`src/rtl/sdrc_tg_pkg.sv`:
```
// Shared types and constants for the SDRAM Wishbone traffic generator.
//   state_e : control FSM states
//   mode_e  : data pattern selection (cfg_mode encoding)
//   CTI_*   : Wishbone cycle type identifiers used on burst beats
//   LFSR_POLY : 32-bit Galois LFSR feedback polynomial
package sdrc_tg_pkg;

    typedef enum logic [2:0] {
        ST_IDLE,
        ST_WAIT_INIT,
        ST_WR_BURST,
        ST_WR_GAP,
        ST_RD_BURST,
        ST_RD_GAP,
        ST_DONE
    } state_e;

    typedef enum logic [1:0] {
        MODE_INC  = 2'b00,
        MODE_LFSR = 2'b01,
        MODE_WALK = 2'b10,
        MODE_ADDR = 2'b11
    } mode_e;

    localparam logic [2:0]  CTI_INCR  = 3'b010;
    localparam logic [2:0]  CTI_EOB   = 3'b111;
    localparam logic [31:0] LFSR_POLY = 32'h8020_0003;

endpackage

```
`src/rtl/sdrc_tg_pattern.sv`:
```
// Data pattern generator. One instance produces write data during the write
// phase and, after a reload from the same seed, the expected read data.
//   sys_clk, RESETN : clock, asynchronous active-low reset
//   load            : reload all pattern state from seed (beat index 0)
//   advance         : step to the next beat (one per acked beat)
//   mode            : pattern select (mode_e encoding)
//   seed            : pattern seed
//   addr            : current beat address, used by address-as-data mode
//   data            : combinational pattern word for the current beat
module sdrc_tg_pattern
    import sdrc_tg_pkg::*;
#(
    parameter int DW = 32,
    parameter int AW = 32
) (
    input  logic          sys_clk,
    input  logic          RESETN,
    input  logic          load,
    input  logic          advance,
    input  logic [1:0]    mode,
    input  logic [DW-1:0] seed,
    input  logic [AW-1:0] addr,
    output logic [DW-1:0] data
);

    logic [DW-1:0] inc_q;
    logic [DW-1:0] walk_q;
    logic [31:0]   lfsr_q;
    logic [31:0]   lfsr_nx;
    logic [31:0]   seed32;
    logic [DW-1:0] lfsr_rep;

    // Galois step: shift right, fold the polynomial in when a one falls out.
    assign lfsr_nx = lfsr_q[0] ? ((lfsr_q >> 1) ^ LFSR_POLY) : (lfsr_q >> 1);
    assign seed32  = 32'(seed);

    // NOTE: every variable written in always_comb gets a default before any
    // conditional logic, so no path can leave it unassigned and infer a latch.
    always_comb begin
        lfsr_rep = '0;
        for (int i = 0; i < DW; i++) begin
            lfsr_rep[i] = lfsr_q[i % 32];
        end
    end

    // NOTE: sequential state uses non-blocking assignments only, so every
    // register samples values from before the edge regardless of block order.
    always_ff @(posedge sys_clk or negedge RESETN) begin
        if (!RESETN) begin
            inc_q  <= '0;
            walk_q <= DW'(1);
            lfsr_q <= 32'd1;
        end else if (load) begin
            inc_q  <= seed;
            walk_q <= DW'(1);
            lfsr_q <= (seed32 == 32'd0) ? 32'd1 : seed32;
        end else if (advance) begin
            inc_q  <= inc_q + DW'(1);
            walk_q <= {walk_q[DW-2:0], walk_q[DW-1]};
            lfsr_q <= lfsr_nx;
        end
    end

    always_comb begin
        data = inc_q;
        case (mode_e'(mode))
            MODE_INC:  data = inc_q;
            MODE_LFSR: data = lfsr_rep;
            MODE_WALK: data = walk_q;
            MODE_ADDR: data = DW'(addr);
            default:   data = inc_q;
        endcase
    end

endmodule

```
`src/rtl/sdrc_wb_traffic_gen.sv`:
```
// Wishbone burst traffic generator / checker for the SDRAM controller slave
// port. Writes cfg_num_bursts incrementing bursts of a selectable pattern,
// reads them back and compares each beat.
//   sys_clk, RESETN        : clock, asynchronous active-low reset
//   start                  : launch pulse (ignored while busy)
//   cfg_*                  : run configuration, sampled on the accepted start
//   sdr_init_done          : SDRAM controller ready
//   wb_*                   : Wishbone master interface
//   busy, done, pass, timeout, err_cnt, first_err_addr : run status
module sdrc_wb_traffic_gen
    import sdrc_tg_pkg::*;
#(
    parameter int DW     = 32,
    parameter int AW     = 32,
    parameter int BLW    = 5,
    parameter int TO_CYC = 1024
) (
    input  logic            sys_clk,
    input  logic            RESETN,
    input  logic            start,
    input  logic [AW-1:0]   cfg_base_addr,
    input  logic [BLW-1:0]  cfg_burst_len,
    input  logic [7:0]      cfg_num_bursts,
    input  logic [1:0]      cfg_mode,
    input  logic [DW-1:0]   cfg_seed,
    input  logic            sdr_init_done,
    output logic            wb_cyc_o,
    output logic            wb_stb_o,
    output logic            wb_we_o,
    output logic [AW-1:0]   wb_addr_o,
    output logic [DW-1:0]   wb_dat_o,
    output logic [DW/8-1:0] wb_sel_o,
    output logic [2:0]      wb_cti_o,
    input  logic            wb_ack_i,
    input  logic [DW-1:0]   wb_dat_i,
    output logic            busy,
    output logic            done,
    output logic            pass,
    output logic            timeout,
    output logic [15:0]     err_cnt,
    output logic [AW-1:0]   first_err_addr
);

    localparam int BYTES = DW / 8;
    localparam int WDW   = $clog2(TO_CYC + 1);

    state_e         state, state_nx;
    logic [AW-1:0]  base_q, addr_q, ferr_q;
    logic [BLW-1:0] last_beat_q, beat_q;
    logic [7:0]     num_bursts_q, burst_q;
    logic [1:0]     mode_q;
    logic [DW-1:0]  seed_q, pat_data;
    logic [WDW-1:0] wd_q;
    logic [15:0]    err_q;
    logic           timeout_q;

    logic in_burst, beat_ack, last_beat, last_burst, wd_expire, accept, phase_load;

    assign in_burst   = (state == ST_WR_BURST) || (state == ST_RD_BURST);
    assign beat_ack   = in_burst && wb_ack_i;
    assign last_beat  = (beat_q == last_beat_q);
    assign last_burst = ((burst_q + 8'd1) == num_bursts_q);
    // An ack in the expiry cycle takes priority over the watchdog.
    assign wd_expire  = in_burst && !wb_ack_i && (wd_q == WDW'(TO_CYC - 1));
    assign accept     = start && ((state == ST_IDLE) || (state == ST_DONE));
    // Pattern and address restart at the head of each phase.
    assign phase_load = ((state == ST_WAIT_INIT) && sdr_init_done) ||
                        ((state == ST_WR_GAP) && (burst_q == num_bursts_q));

    always_ff @(posedge sys_clk or negedge RESETN) begin
        if (!RESETN) state <= ST_IDLE;
        else         state <= state_nx;
    end

    always_comb begin
        state_nx = state;
        case (state)
            ST_IDLE:      if (start) state_nx = (cfg_num_bursts == 8'd0) ? ST_DONE : ST_WAIT_INIT;
            ST_WAIT_INIT: if (sdr_init_done) state_nx = ST_WR_BURST;
            ST_WR_BURST: begin
                if (beat_ack && last_beat) state_nx = ST_WR_GAP;
                else if (wd_expire)        state_nx = ST_DONE;
            end
            ST_WR_GAP:    state_nx = (burst_q == num_bursts_q) ? ST_RD_BURST : ST_WR_BURST;
            ST_RD_BURST: begin
                if (beat_ack && last_beat) state_nx = last_burst ? ST_DONE : ST_RD_GAP;
                else if (wd_expire)        state_nx = ST_DONE;
            end
            ST_RD_GAP:    state_nx = ST_RD_BURST;
            ST_DONE:      if (start) state_nx = ST_IDLE;
            default:      state_nx = ST_IDLE;
        endcase
    end

    always_ff @(posedge sys_clk or negedge RESETN) begin
        if (!RESETN) begin
            base_q       <= '0;
            addr_q       <= '0;
            ferr_q       <= '0;
            last_beat_q  <= '0;
            beat_q       <= '0;
            num_bursts_q <= '0;
            burst_q      <= '0;
            mode_q       <= '0;
            seed_q       <= '0;
            wd_q         <= '0;
            err_q        <= '0;
            timeout_q    <= 1'b0;
        end else if (accept) begin
            base_q       <= cfg_base_addr;
            last_beat_q  <= (cfg_burst_len == '0) ? '0 : cfg_burst_len - BLW'(1);
            num_bursts_q <= cfg_num_bursts;
            mode_q       <= cfg_mode;
            seed_q       <= cfg_seed;
            err_q        <= '0;
            ferr_q       <= '0;
            timeout_q    <= 1'b0;
        end else if (phase_load) begin
            addr_q  <= base_q;
            beat_q  <= '0;
            burst_q <= '0;
            wd_q    <= '0;
        end else if (beat_ack) begin
            addr_q <= addr_q + AW'(BYTES);
            wd_q   <= '0;
            if (last_beat) begin
                beat_q  <= '0;
                burst_q <= burst_q + 8'd1;
            end else begin
                beat_q <= beat_q + BLW'(1);
            end
            if ((state == ST_RD_BURST) && (wb_dat_i != pat_data)) begin
                if (err_q != 16'hFFFF) err_q <= err_q + 16'd1;
                if (err_q == 16'd0)    ferr_q <= addr_q;
            end
        end else if (in_burst) begin
            wd_q <= wd_q + WDW'(1);
            if (wd_expire) timeout_q <= 1'b1;
        end
    end

    sdrc_tg_pattern #(.DW(DW), .AW(AW)) u_pattern (
        .sys_clk (sys_clk),
        .RESETN  (RESETN),
        .load    (phase_load),
        .advance (beat_ack),
        .mode    (mode_q),
        .seed    (seed_q),
        .addr    (addr_q),
        .data    (pat_data)
    );

    // Bus controls decode straight from the state register, so reset or a
    // watchdog expiry drops cyc/stb without an extra pipeline stage.
    assign wb_cyc_o       = in_burst;
    assign wb_stb_o       = in_burst;
    assign wb_we_o        = (state == ST_WR_BURST);
    assign wb_sel_o       = in_burst ? '1 : '0;
    assign wb_addr_o      = addr_q;
    assign wb_dat_o       = (state == ST_WR_BURST) ? pat_data : '0;
    assign wb_cti_o       = !in_burst ? 3'b000 : (last_beat ? CTI_EOB : CTI_INCR);
    assign busy           = (state != ST_IDLE) && (state != ST_DONE);
    assign done           = (state == ST_DONE);
    assign pass           = (state == ST_DONE) && (err_q == 16'd0) && !timeout_q;
    assign timeout        = timeout_q;
    assign err_cnt        = err_q;
    assign first_err_addr = ferr_q;

endmodule

```
`config.mk`:
```
export PLATFORM = asap7
export DESIGN_NAME = sdrc_wb_traffic_gen
export DESIGN_NICKNAME = d
export VERILOG_FILES = /design/src/rtl/sdrc_tg_pkg.sv /design/src/rtl/sdrc_tg_pattern.sv /design/src/rtl/sdrc_wb_traffic_gen.sv
export SDC_FILE = /design/constraint.sdc
export NUM_CORES = 1
export LEC_CHECK = 0
export BUFFER_PORTS_ARGS = -buffer_cell BUFx2_ASAP7_75t_R
export CAP_MARGIN = 20
export CORE_MARGIN = 0.75
export CORE_UTILIZATION = 40
export CORNER = TC
export DETAILED_ROUTE_END_ITERATION = 12
export PLACE_DENSITY = 0.57
export SLEW_MARGIN = 15
export SYNTH_ARGS = -nofsm -noshare
export SYNTH_HDL_FRONTEND = slang
export SYNTH_HIERARCHICAL = 1
export SYNTH_MINIMUM_KEEP_SIZE = 0
export SYNTH_SLANG_ARGS = --single-unit
```
`constraint.sdc`:
```
# times in ps, capacitances in fF
create_clock -name sys_clk -period 640 [get_ports sys_clk]
set_clock_uncertainty 10 [all_clocks]
set_input_delay 32 -clock sys_clk [delete_from_list [all_inputs] [get_ports sys_clk]]
set_output_delay 32 -clock sys_clk [all_outputs]
set_load 10 [all_outputs]
```
==> flow_metrics.env, run 1 <==
export IMPL_dieArea_sq_um=677.2
export IMPL_synth_top_flop_cell="DFFASRHQNx1"
export IMPL_layout_setup_ws_ps=42.68
export IMPL_status="finished, final reports clean"
export IMPL_period_share=0.9333
export IMPL_wire_per_inst_um=2.536
export IMPL_dr_wl_m4_um=626
export IMPL_clk_latency_ps=90
export IMPL_rows=90
export IMPL_drc=0
export IMPL_critPathMaxFanout=32
export IMPL_cap_violations=0
export IMPL_place_hpwl_um=4775
export IMPL_reg2reg_from="mode_q[0]"
export IMPL_start_util=0.4038
export IMPL_io_pins=242
export IMPL_fin_nets=2560
export IMPL_grt_max_degree=129
export IMPL_endpoint_kind="register"
export IMPL_max_freq_ghz=1.674
export IMPL_place_gp_congestion=0.6004
export IMPL_overflow=0
export IMPL_whs_endpoint="base_q[28]"
export IMPL_syn_avg_cell_area_sq_um=0.1368
export IMPL_die_h_um=26.02
export IMPL_drtIter0Drc=461
export IMPL_num_vias=19230
export IMPL_ant_nets=0
export IMPL_dr_pass1_iters=4
export IMPL_required_ps=699
export IMPL_synth_seq_cells=283
export IMPL_syn2layout_area_growth_pct=22.41
export IMPL_wirelength_um=6680
export IMPL_cp_arrival_ps=657
export IMPL_powerDensity_mw_per_mm2=11110
export IMPL_hp_start="cfg_base_addr[28]"
export IMPL_die_x_um=26.02
export IMPL_grt_pass1_wl_um=9884
export IMPL_grt_usage=0.1164
export IMPL_clkTransAtPathRegs_ps=17
export IMPL_hp_class="in -> reg"
export IMPL_ir_drop_mv=3.102
export IMPL_first_global_vias=17180
export IMPL_drv_slew=0
export IMPL_post_cts_setup_buffer_count=0
export IMPL_ys_seq_area_frac=0.4460
export IMPL_cts_htree_levels=1
export IMPL_cp_start_kind="register"
export IMPL_portBuffers=241
export IMPL_whs_path_depth=5
export IMPL_root_buffer="BUFx8"
export IMPL_synth_warnings=33
export IMPL_crit_type="reg -> reg"
export IMPL_rsz0062_at_grt="false"
export IMPL_via_per_inst=7.300
export IMPL_numCtsBuffers=18
export IMPL_tritoncts="built"
export IMPL_dr_wl_m3_um=3202
export IMPL_setup_viol=0
export IMPL_hold_ws_ps=3.405
export IMPL_fp_coreArea_sq_um=595.7
export IMPL_slew_headroom=0.2536
export IMPL_ys_types=46
export IMPL_power_mw=3.271
export IMPL_layout_min_cycle_time_ps=597.3
export IMPL_drive_gt1_frac=0.3720
export IMPL_place_ws_ps=60.01
export IMPL_total_leakage_power_nw=213.1
export IMPL_reg2reg_setup_slack_ps=43
export IMPL_synth_area_sq_um=240.6
export IMPL_r2r_cells=12
export IMPL_r2r_end="err_cnt[0]"
export IMPL_m2_length_um=2651
export IMPL_hold_violations=0
export IMPL_tightest_slew_ps=238.8
export IMPL_syn_inst=1758
export IMPL_fin_tns_setup_ps=0
export IMPL_synthArstFlopShare=1.000
export IMPL_clockBufferDepth=3
export IMPL_clock_sinks=283
export IMPL_diodes=0
[per-stage QoR]
step | std cells | utilization | area, sq um
after global placement | 2366 | 0.4523 | 269.5
after CTS | 2627 | 0.4928 | 293.6
after global routing | 2634 | 0.4943 | 294.5
after detailed placement | 2366 | 0.4523 | 269.5
after floorplan | 2039 | - | 252.8
final | 2634 | 0.4943 | 294.5
[placed cells by master (no fill, tap or decap), types with 45 or more instances in the layout]
cell           n
BUFx2        480
DFFASRHQNx1  283
TIEHIx1      283
AO21x1       266
INVx1        216
NAND2x1      116
AND2x2       112
OA211x2      107
NOR2x1       103
AND3x1        63
XOR2x2        46
OR4x1         45
[cell type report]
| type | count | area [sq um] |
|---|---|---|
| tie | 283 | 12.38 |
| timing repair buffer | 503 | 37.94 |
| tap | 180 | 5.249 |
| clock inverter | 1 | 0.1166 |
| sequential | 283 | 107.3 |
| fill | 3244 | 301.3 |
| multi-input combinational | 1133 | 114.6 |
| clock buffer | 29 | 7.057 |
| inverter | 222 | 9.842 |
[metal layers]
layer | vias to the layer above | global-route usage
M6 | 0 | 0
M1 | 6990 | -
M2 | 10870 | 0.2901
M3 | 1177 | 0.2339
M7 | - | 0
M5 | 4 | 0.02353
M4 | 187 | 0.02155
[worst max-delay path by stage]
stage | start | to | slack [ps] | depth (start not counted)
after floorplan | state[1] | u_pattern/lfsr_q[4] | 99 | 15
after global placement | mode_q[0] | err_cnt[0] | 63 | 12
after detailed placement | mode_q[0] | err_cnt[0] | 60 | 12
after CTS | mode_q[0] | err_cnt[0] | 55 | 12
after global routing | mode_q[0] | err_cnt[0] | 32 | 12
final | mode_q[0] | err_cnt[0] | 43 | 12
[power by group]
part           leakage, nW  internal, mW  switching, mW
logic                  156         0.817           1.07
registers             46.1         0.770          0.200
clock network         10.9         0.228          0.190
[synth_stat cells (3+ instances only)]
master         n  area (sq um)
AOI211x1       3        0.5249
XOR2x2        46         7.377
AO21x1       266         23.27
INVx1        220         9.623
OR4x2          4        0.4666
BUFx3          5        0.4374
AO32x1         8        0.9331
AND5x1         4        0.4666
NOR3x1         4        0.6415
OR4x1         45         4.593
OA21x2        28         2.858
BUFx2        111         8.092
DFFASRHQNx1  283         107.3
AND2x2       112         9.798
NOR2x1       103         9.010
AOI21x1        7        0.8165
OA211x2      107         12.48
AO22x1        14         1.837
AND4x1         9        0.9185
NAND2x1      116         10.15
AO21x2         3        0.3062
OR2x2         31         2.712
OAI21x1       40         4.666
AND3x1        63         5.511
OR3x1         40         3.499
XNOR2x2       31         4.972
OAI22x1        6        0.8748
OR5x1         23         2.683
[flip-flops by register name, indices dropped and copies added, names as in the netlist]
name / count
mode_q: 2
state: 3
last_beat_q: 5
seed_q: 32
base_q: 32
u_pattern/walk_q: 32
err_cnt: 16
first_err_addr: 32
num_bursts_q: 8
beat_q: 5
burst_q: 8
u_pattern/inc_q: 32
wd_q: 11
u_pattern/lfsr_q: 32
timeout: 1
wb_addr_o: 32
[worst max-delay path: stages, from the launching register on]
cell and delay [ps]:
DFFASRHQNx1 56, INVx1 16, INVx1 66, OA211x2 82, AO21x1 28, XOR2x2 28, OR4x1 39, OR5x1 43
OR4x1 53, BUFx3 36, NAND2x1 45, XNOR2x2 38, AND2x2 19
[cells by family after synthesis]
kind of cell / share of synthesized area
buffers and inverters: 0.07722
other: 0.0003637
AND/OR/NAND/NOR: 0.2136
flip-flops: 0.4460
XOR/XNOR: 0.05279
AO/OA/AOI/OAI: 0.2101
[timing repair]
item | 4_1_cts | 5_1_grt
hold buffers | 231 | 6
setup endpoints to repair | 0 | 0
hold endpoints to repair | 172 | 6
(Power assumes the default switching activity.)
==> inputs of run 2 (changes only) <==
--- a/config.mk
+++ b/config.mk
@@ -7,6 +7,7 @@
 export LEC_CHECK = 0
 export BUFFER_PORTS_ARGS = -buffer_cell BUFx2_ASAP7_75t_R
 export CAP_MARGIN = 20
+export CORE_ASPECT_RATIO = 0.7
 export CORE_MARGIN = 0.75
 export CORE_UTILIZATION = 40
 export CORNER = TC
==> run 2 against run 1 <==
Against the previous run: maximum frequency rose by 1.9%; sequential power up 0.7%; cell count is 0.72% higher; setup slack better by 11 ps; count of clock-buffer cells in the layout down 10; power is 0.60% lower; first-iteration DRC count rose by 38%; sequential cell count unchanged; core utilization increased by 0.34 points; non-clock buffer count grew 14; largest cell class unchanged.
==> flow_metrics.env, run 2 (synthesized netlist as in run 1, its figures left out) <==
export IMPL_ant_nets=0
export IMPL_post_cts_setup_buffer_count=0
export IMPL_hp_class="in -> reg"
export IMPL_first_global_vias=17070
export IMPL_required_ps=710
export IMPL_crit_buf_inv=4
export IMPL_reg2reg_setup_slack_ps=54
export IMPL_die_x_um=30.81
export IMPL_crit_type="reg -> reg"
export IMPL_critPathTopFamily="simple AND/OR/NAND/NOR gates"
export IMPL_hold_ws_ps=3.203
export IMPL_fin_nets=2573
export IMPL_p_comb_frac=0.582
export IMPL_setup_viol=0
export IMPL_endpoint_kind="register"
export IMPL_pwr_share_clk=0.117
export IMPL_p_sw_frac=0.4538
export IMPL_final_common_cell="BUFx2"
export IMPL_place_gp_congestion=0.6021
export IMPL_status="finished, final reports clean"
export IMPL_drive_gt1_frac=0.3748
export IMPL_rows=75
export IMPL_dr_wl_m4_um=942
export IMPL_fin_tns_setup_ps=0
export IMPL_diodes=0
export IMPL_slowest_delay_ps=65
export IMPL_root_buffer="BUFx8"
export IMPL_drv_slew=0
export IMPL_drtIter0Drc=637
export IMPL_wirelength_um=6915
export IMPL_m2_length_um=2922
export IMPL_portBuffers=241
export IMPL_critPathMaxFanout=39
export IMPL_fp_coreArea_sq_um=592.7
export IMPL_clock_sinks=283
export IMPL_cts_hold_buf=242
export IMPL_die_h_um=22.02
export IMPL_syn2layout_area_growth_pct=22.63
export IMPL_clockBufferDepth=3
export IMPL_grt_pass1_wl_um=10150
export IMPL_cts_htree_levels=1
export IMPL_grt_max_degree=112
export IMPL_ir_drop_mv=3.455
export IMPL_slew_headroom=0.1685
export IMPL_powerDensity_mw_per_mm2=11020
export IMPL_dr_pass1_iters=4
export IMPL_total_leakage_power_nw=213.5
export IMPL_via_per_inst=7.423
export IMPL_cap_violations=0
export IMPL_layout_min_cycle_time_ps=586.0
export IMPL_place_hpwl_um=5030
export IMPL_wire_per_inst_um=2.606
export IMPL_max_freq_ghz=1.707
export IMPL_final_util=0.4977
export IMPL_num_vias=19690
export IMPL_p_switching_mw=1.475
export IMPL_crit_path_cell_trace="INVx3 -> BUFx10 -> NAND2x1 -> OA211x2 -> AO21x1 -> XOR2x2 -> OR4x1 -> OR5x1 -> OR4x1 -> BUFx3 -> AND3x1 -> BUFx6f -> AO21x1"
export IMPL_cp_start_kind="register"
export IMPL_tritoncts="built"
export IMPL_grt_usage=0.1197
export IMPL_clkTransAtPathRegs_ps=18
export IMPL_drc=0
export IMPL_dieArea_sq_um=678.3
export IMPL_period_share=0.9156
export IMPL_cp_arrival_ps=656
export IMPL_dr_wl_m3_um=2929
export IMPL_tightest_slew_ps=266.1
export IMPL_start_util=0.4059
export IMPL_top_layer="M5"
export IMPL_cpMaxStageDelayCell="DFFASRHQNx1"
export IMPL_overflow=0
export IMPL_power_share_sequential=0.300
export IMPL_layout_common_cells="BUFx2 (487), DFFASRHQNx1 (283), TIEHIx1 (283)"
export IMPL_clk_latency_ps=91
export IMPL_hold_violations=0
export IMPL_io_pins=242
export IMPL_rsz0062_at_grt="false"
export IMPL_numCtsBuffers=17
export IMPL_p_int_mw=1.776
## run 2: cell count changes in the layout (fill, tap and decap cells not counted), sizes merged
cell	before	now
INV	223	230
BUF	532	536
## run 2: power groups by stage
stage	Clock, mW	Combinational [mW]	Sequential (mW)
after CTS	0.384	1.88	0.974
after global routing	0.400	1.97	0.989
after floorplan	0	1.55	0.929
final	0.381	1.89	0.977
after global placement	0	1.79	0.984
after detailed placement	0	1.80	0.984
## run 2: tightest hold or removal path, delay by kind of cell
kind / cells / cell delay, ps
buffers and inverters: 4 / 66
AOI/OAI and AO/OA: 1 / 19
## run 2: worst paths after layout
kind | startpoint | end | cells past startpoint
min | cfg_base_addr[12] | base_q[12] | 5
max reg2reg | mode_q[1] | first_err_addr[21] | 13
min in group asynchronous | RESETN | u_pattern/lfsr_q[0] | 5
max | mode_q[1] | first_err_addr[21] | 13
max in group asynchronous | RESETN | u_pattern/walk_q[1] | 6
min reg2reg | base_q[12] | wb_addr_o[12] | 1
## run 2: per-layer routing
metal,vias to the layer above,track usage
M2,11040,0.3240
M6,0,0
M5,0,0.01328
M3,1478,0.2091
M7,-,0
M1,7016,-
M4,161,0.04483
## run 2: cell type report
class,instances,area [sq um]
fillers,3231,297.7
well taps,188,5.482
clock buffers,19,5.395
flip-flops and latches,283,107.3
multi-input cells,1133,114.6
tie cells,283,12.38
clock inverters,8,0.7727
repair buffers,517,39.23
inverters,222,9.842
## run 2: through the flow
stage | power, mW | setup WS [ps] | cell area [sq um] | std cells
2_1_floorplan | 2.480 | 98.61 | 252.8 | 2039
3_3_place_gp | 2.778 | 75.49 | 270.2 | 2377
3_5_place_dp | 2.787 | 69.42 | 270.2 | 2377
4_1_cts | 3.241 | 65.52 | 294.1 | 2646
5_1_grt | 3.356 | 42.02 | 295.0 | 2653
6_report | 3.252 | 54.02 | 295.0 | 2653
==> inputs of run 3 (changes only) <==
--- a/config.mk
+++ b/config.mk
@@ -16,6 +16,4 @@
 export SLEW_MARGIN = 15
 export SYNTH_ARGS = -nofsm -noshare
 export SYNTH_HDL_FRONTEND = slang
-export SYNTH_HIERARCHICAL = 1
-export SYNTH_MINIMUM_KEEP_SIZE = 0
 export SYNTH_SLANG_ARGS = --single-unit
==> run 3 against run 2 <==
Against the previous run: cell count up 0.90%; sequential share of layout area fell by 0.21 points; routed wire length down 0.23%; sequential cell count is the same; combinational power shrank 3%; worst hold slack worse by 0.29 ps; first-iteration DRC count decreased by 20%; design area rose by 0.59%; critical path type unchanged.
==> flow_metrics.env, run 3 <==
export IMPL_clock_sinks=283
export IMPL_cts_hold_buf=232
export IMPL_synth_warnings=1
export IMPL_total_leakage_power_nw=216.4
export IMPL_fin_nets=2592
export IMPL_dr_pass1_iters=4
export IMPL_dr_wl_m4_um=777
export IMPL_die_x_um=31.01
export IMPL_ys_types=31
export IMPL_ir_drop_mv=3.095
export IMPL_wirelength_um=6899
export IMPL_critPathMaxFanout=106
export IMPL_hp_class="in -> async"
export IMPL_m2_length_um=2819
export IMPL_drtIter0Drc=507
export IMPL_fin_tns_setup_ps=0
export IMPL_dr_wl_m3_um=3157
export IMPL_tightest_slew_ps=283.4
export IMPL_die_h_um=22.16
export IMPL_status="finished, final reports clean"
export IMPL_first_global_vias=17740
export IMPL_required_ps=696
export IMPL_powerDensity_mw_per_mm2=10760
export IMPL_root_buffer="BUFx8"
export IMPL_ant_nets=0
export IMPL_syn_inst=1802
export IMPL_num_vias=20040
export IMPL_clockBufferDepth=3
export IMPL_place_ws_ps=120.9
export IMPL_dp_cells=2408
export IMPL_wire_per_inst_um=2.577
export IMPL_fillers=3269
export IMPL_setup_viol=0
export IMPL_synth_area_top_cells="DFFASRHQNx1 (44%), AO21x1 (9.5%), OAI21x1 (4.3%)"
export IMPL_rsz0062_at_grt="false"
export IMPL_start_util=0.4030
export IMPL_yosys_area_top_type="DFFASRHQNx1"
export IMPL_drive_gt1_frac=0.3371
export IMPL_crit_type="reg -> reg"
export IMPL_syn2layout_area_growth_pct=21.71
export IMPL_layout_min_cycle_time_ps=561.1
export IMPL_endpoint_kind="register"
export IMPL_hold_violations=0
export IMPL_place_gp_congestion=0.5869
export IMPL_synth_most_common_cell="DFFASRHQNx1"
export IMPL_synthArstFlopShare=1.000
export IMPL_dieArea_sq_um=687.0
export IMPL_yosys_area_top_type_share=0.4400
export IMPL_stdcell_count=2677
export IMPL_final_common_cell="BUFx2"
export IMPL_place_hpwl_um=4894
export IMPL_io_pins=242
export IMPL_overflow=0
export IMPL_grt_max_degree=125
export IMPL_synth_commonest_cells="DFFASRHQNx1 (283), AO21x1 (265), INVx1 (230), BUFx2 (126)"
export IMPL_diodes=0
export IMPL_fp_coreArea_sq_um=605.0
export IMPL_crit_path_start="mode_q[0]"
export IMPL_cp_start_kind="register"
export IMPL_top_layer="M6"
export IMPL_grt_usage=0.1182
export IMPL_place_area_sq_um=272.4
export IMPL_clk_latency_ps=91
export IMPL_power_mw=3.193
export IMPL_slew_headroom=0.1143
export IMPL_ys_seq_area_frac=0.4400
export IMPL_drv_slew=0
export IMPL_synth_area_sq_um=243.8
export IMPL_cap_violations=0
export IMPL_post_cts_setup_buffer_count=0
export IMPL_cts_htree_levels=1
export IMPL_numCtsBuffers=17
export IMPL_synth_seq_cells=283
export IMPL_portBuffers=241
export IMPL_layout_common_cells="BUFx2 (477), DFFASRHQNx1 (283), TIEHIx1 (283)"
export IMPL_grt_pass1_wl_um=10180
export IMPL_syn_avg_cell_area_sq_um=0.1353
export IMPL_drc=0
export IMPL_tritoncts="built"
export IMPL_synth_top_flop_cell="DFFASRHQNx1"
export IMPL_period_share=0.8768
export IMPL_max_freq_ghz=1.782
export IMPL_rows=76
export IMPL_cp_arrival_ps=617
export IMPL_layout_setup_ws_ps=78.88
export IMPL_via_per_inst=7.484
export IMPL_clkTransAtPathRegs_ps=18
export IMPL_design_area_sq_um=296.7
export IMPL_reg2reg_from="mode_q[0]"
## run 3: kinds of logic after synthesis
kind of cell           share of synthesized area
AO/OA/AOI/OAI                             0.2303
XOR/XNOR                                 0.04605
buffers and inverters                    0.08073
flip-flops                                0.4400
other                                  0.0001794
AND/OR/NAND/NOR                           0.2027
## run 3: power breakdown
group | total (mW) | internal [mW] | switching (mW)
combinational | 1.84 | 0.776 | 1.07
clock | 0.382 | 0.180 | 0.201
sequential | 0.967 | 0.733 | 0.234
total | 3.19 | 1.69 | 1.50
## run 3: cell type report
type	instances	area (sq um)	share of cell area
sequential	283	107.3	0.3615
clock buffer	18	5.190	0.01749
tap	191	5.570	0.01877
inverter	230	10.06	0.03390
clock inverter	11	1.400	0.004717
multi-input combinational	1157	116.8	0.3936
timing repair buffer	504	38.07	0.1283
tie	283	12.38	0.04171
## run 3: worst max-delay path, stage by stage, from the launching register on
cell         delay, ps
DFFASRHQNx1         63
BUFx10              48
NOR2x1              33
AO21x1              32
AO21x1              27
XOR2x2              28
OR5x1               49
OR4x1               43
OR2x2               28
BUFx3               37
NAND2x1             45
OA211x2             35
## run 3: final timing paths
path,to,slack [ps],cells after the start
worst min-delay path,u_pattern.lfsr_q[0],3,5
max in group asynchronous,first_err_addr[23],506,5
worst max register to register,err_cnt[3],79,11
worst max-delay path,err_cnt[3],79,11
worst min register to register,first_err_addr[1],42,1
min in group sys_clk,num_bursts_q[5],4,5
## run 3: through the flow
step	util	hold WS [ps]
floorplan	-	-4.668
global placement	0.4503	40.94
CTS	0.4893	0.3590
finish	0.4905	2.916
global route	0.4905	0.07004
detailed placement	0.4503	41.39
## run 3: per-layer routing
layer / track usage / vias to the layer above
M1: - / 7186
M2: 0.3092 / 11240
M3: 0.2270 / 1408
M4: 0.03002 / 191
M5: 0.01379 / 6
M6: 0 / 0
M7: 0 / -
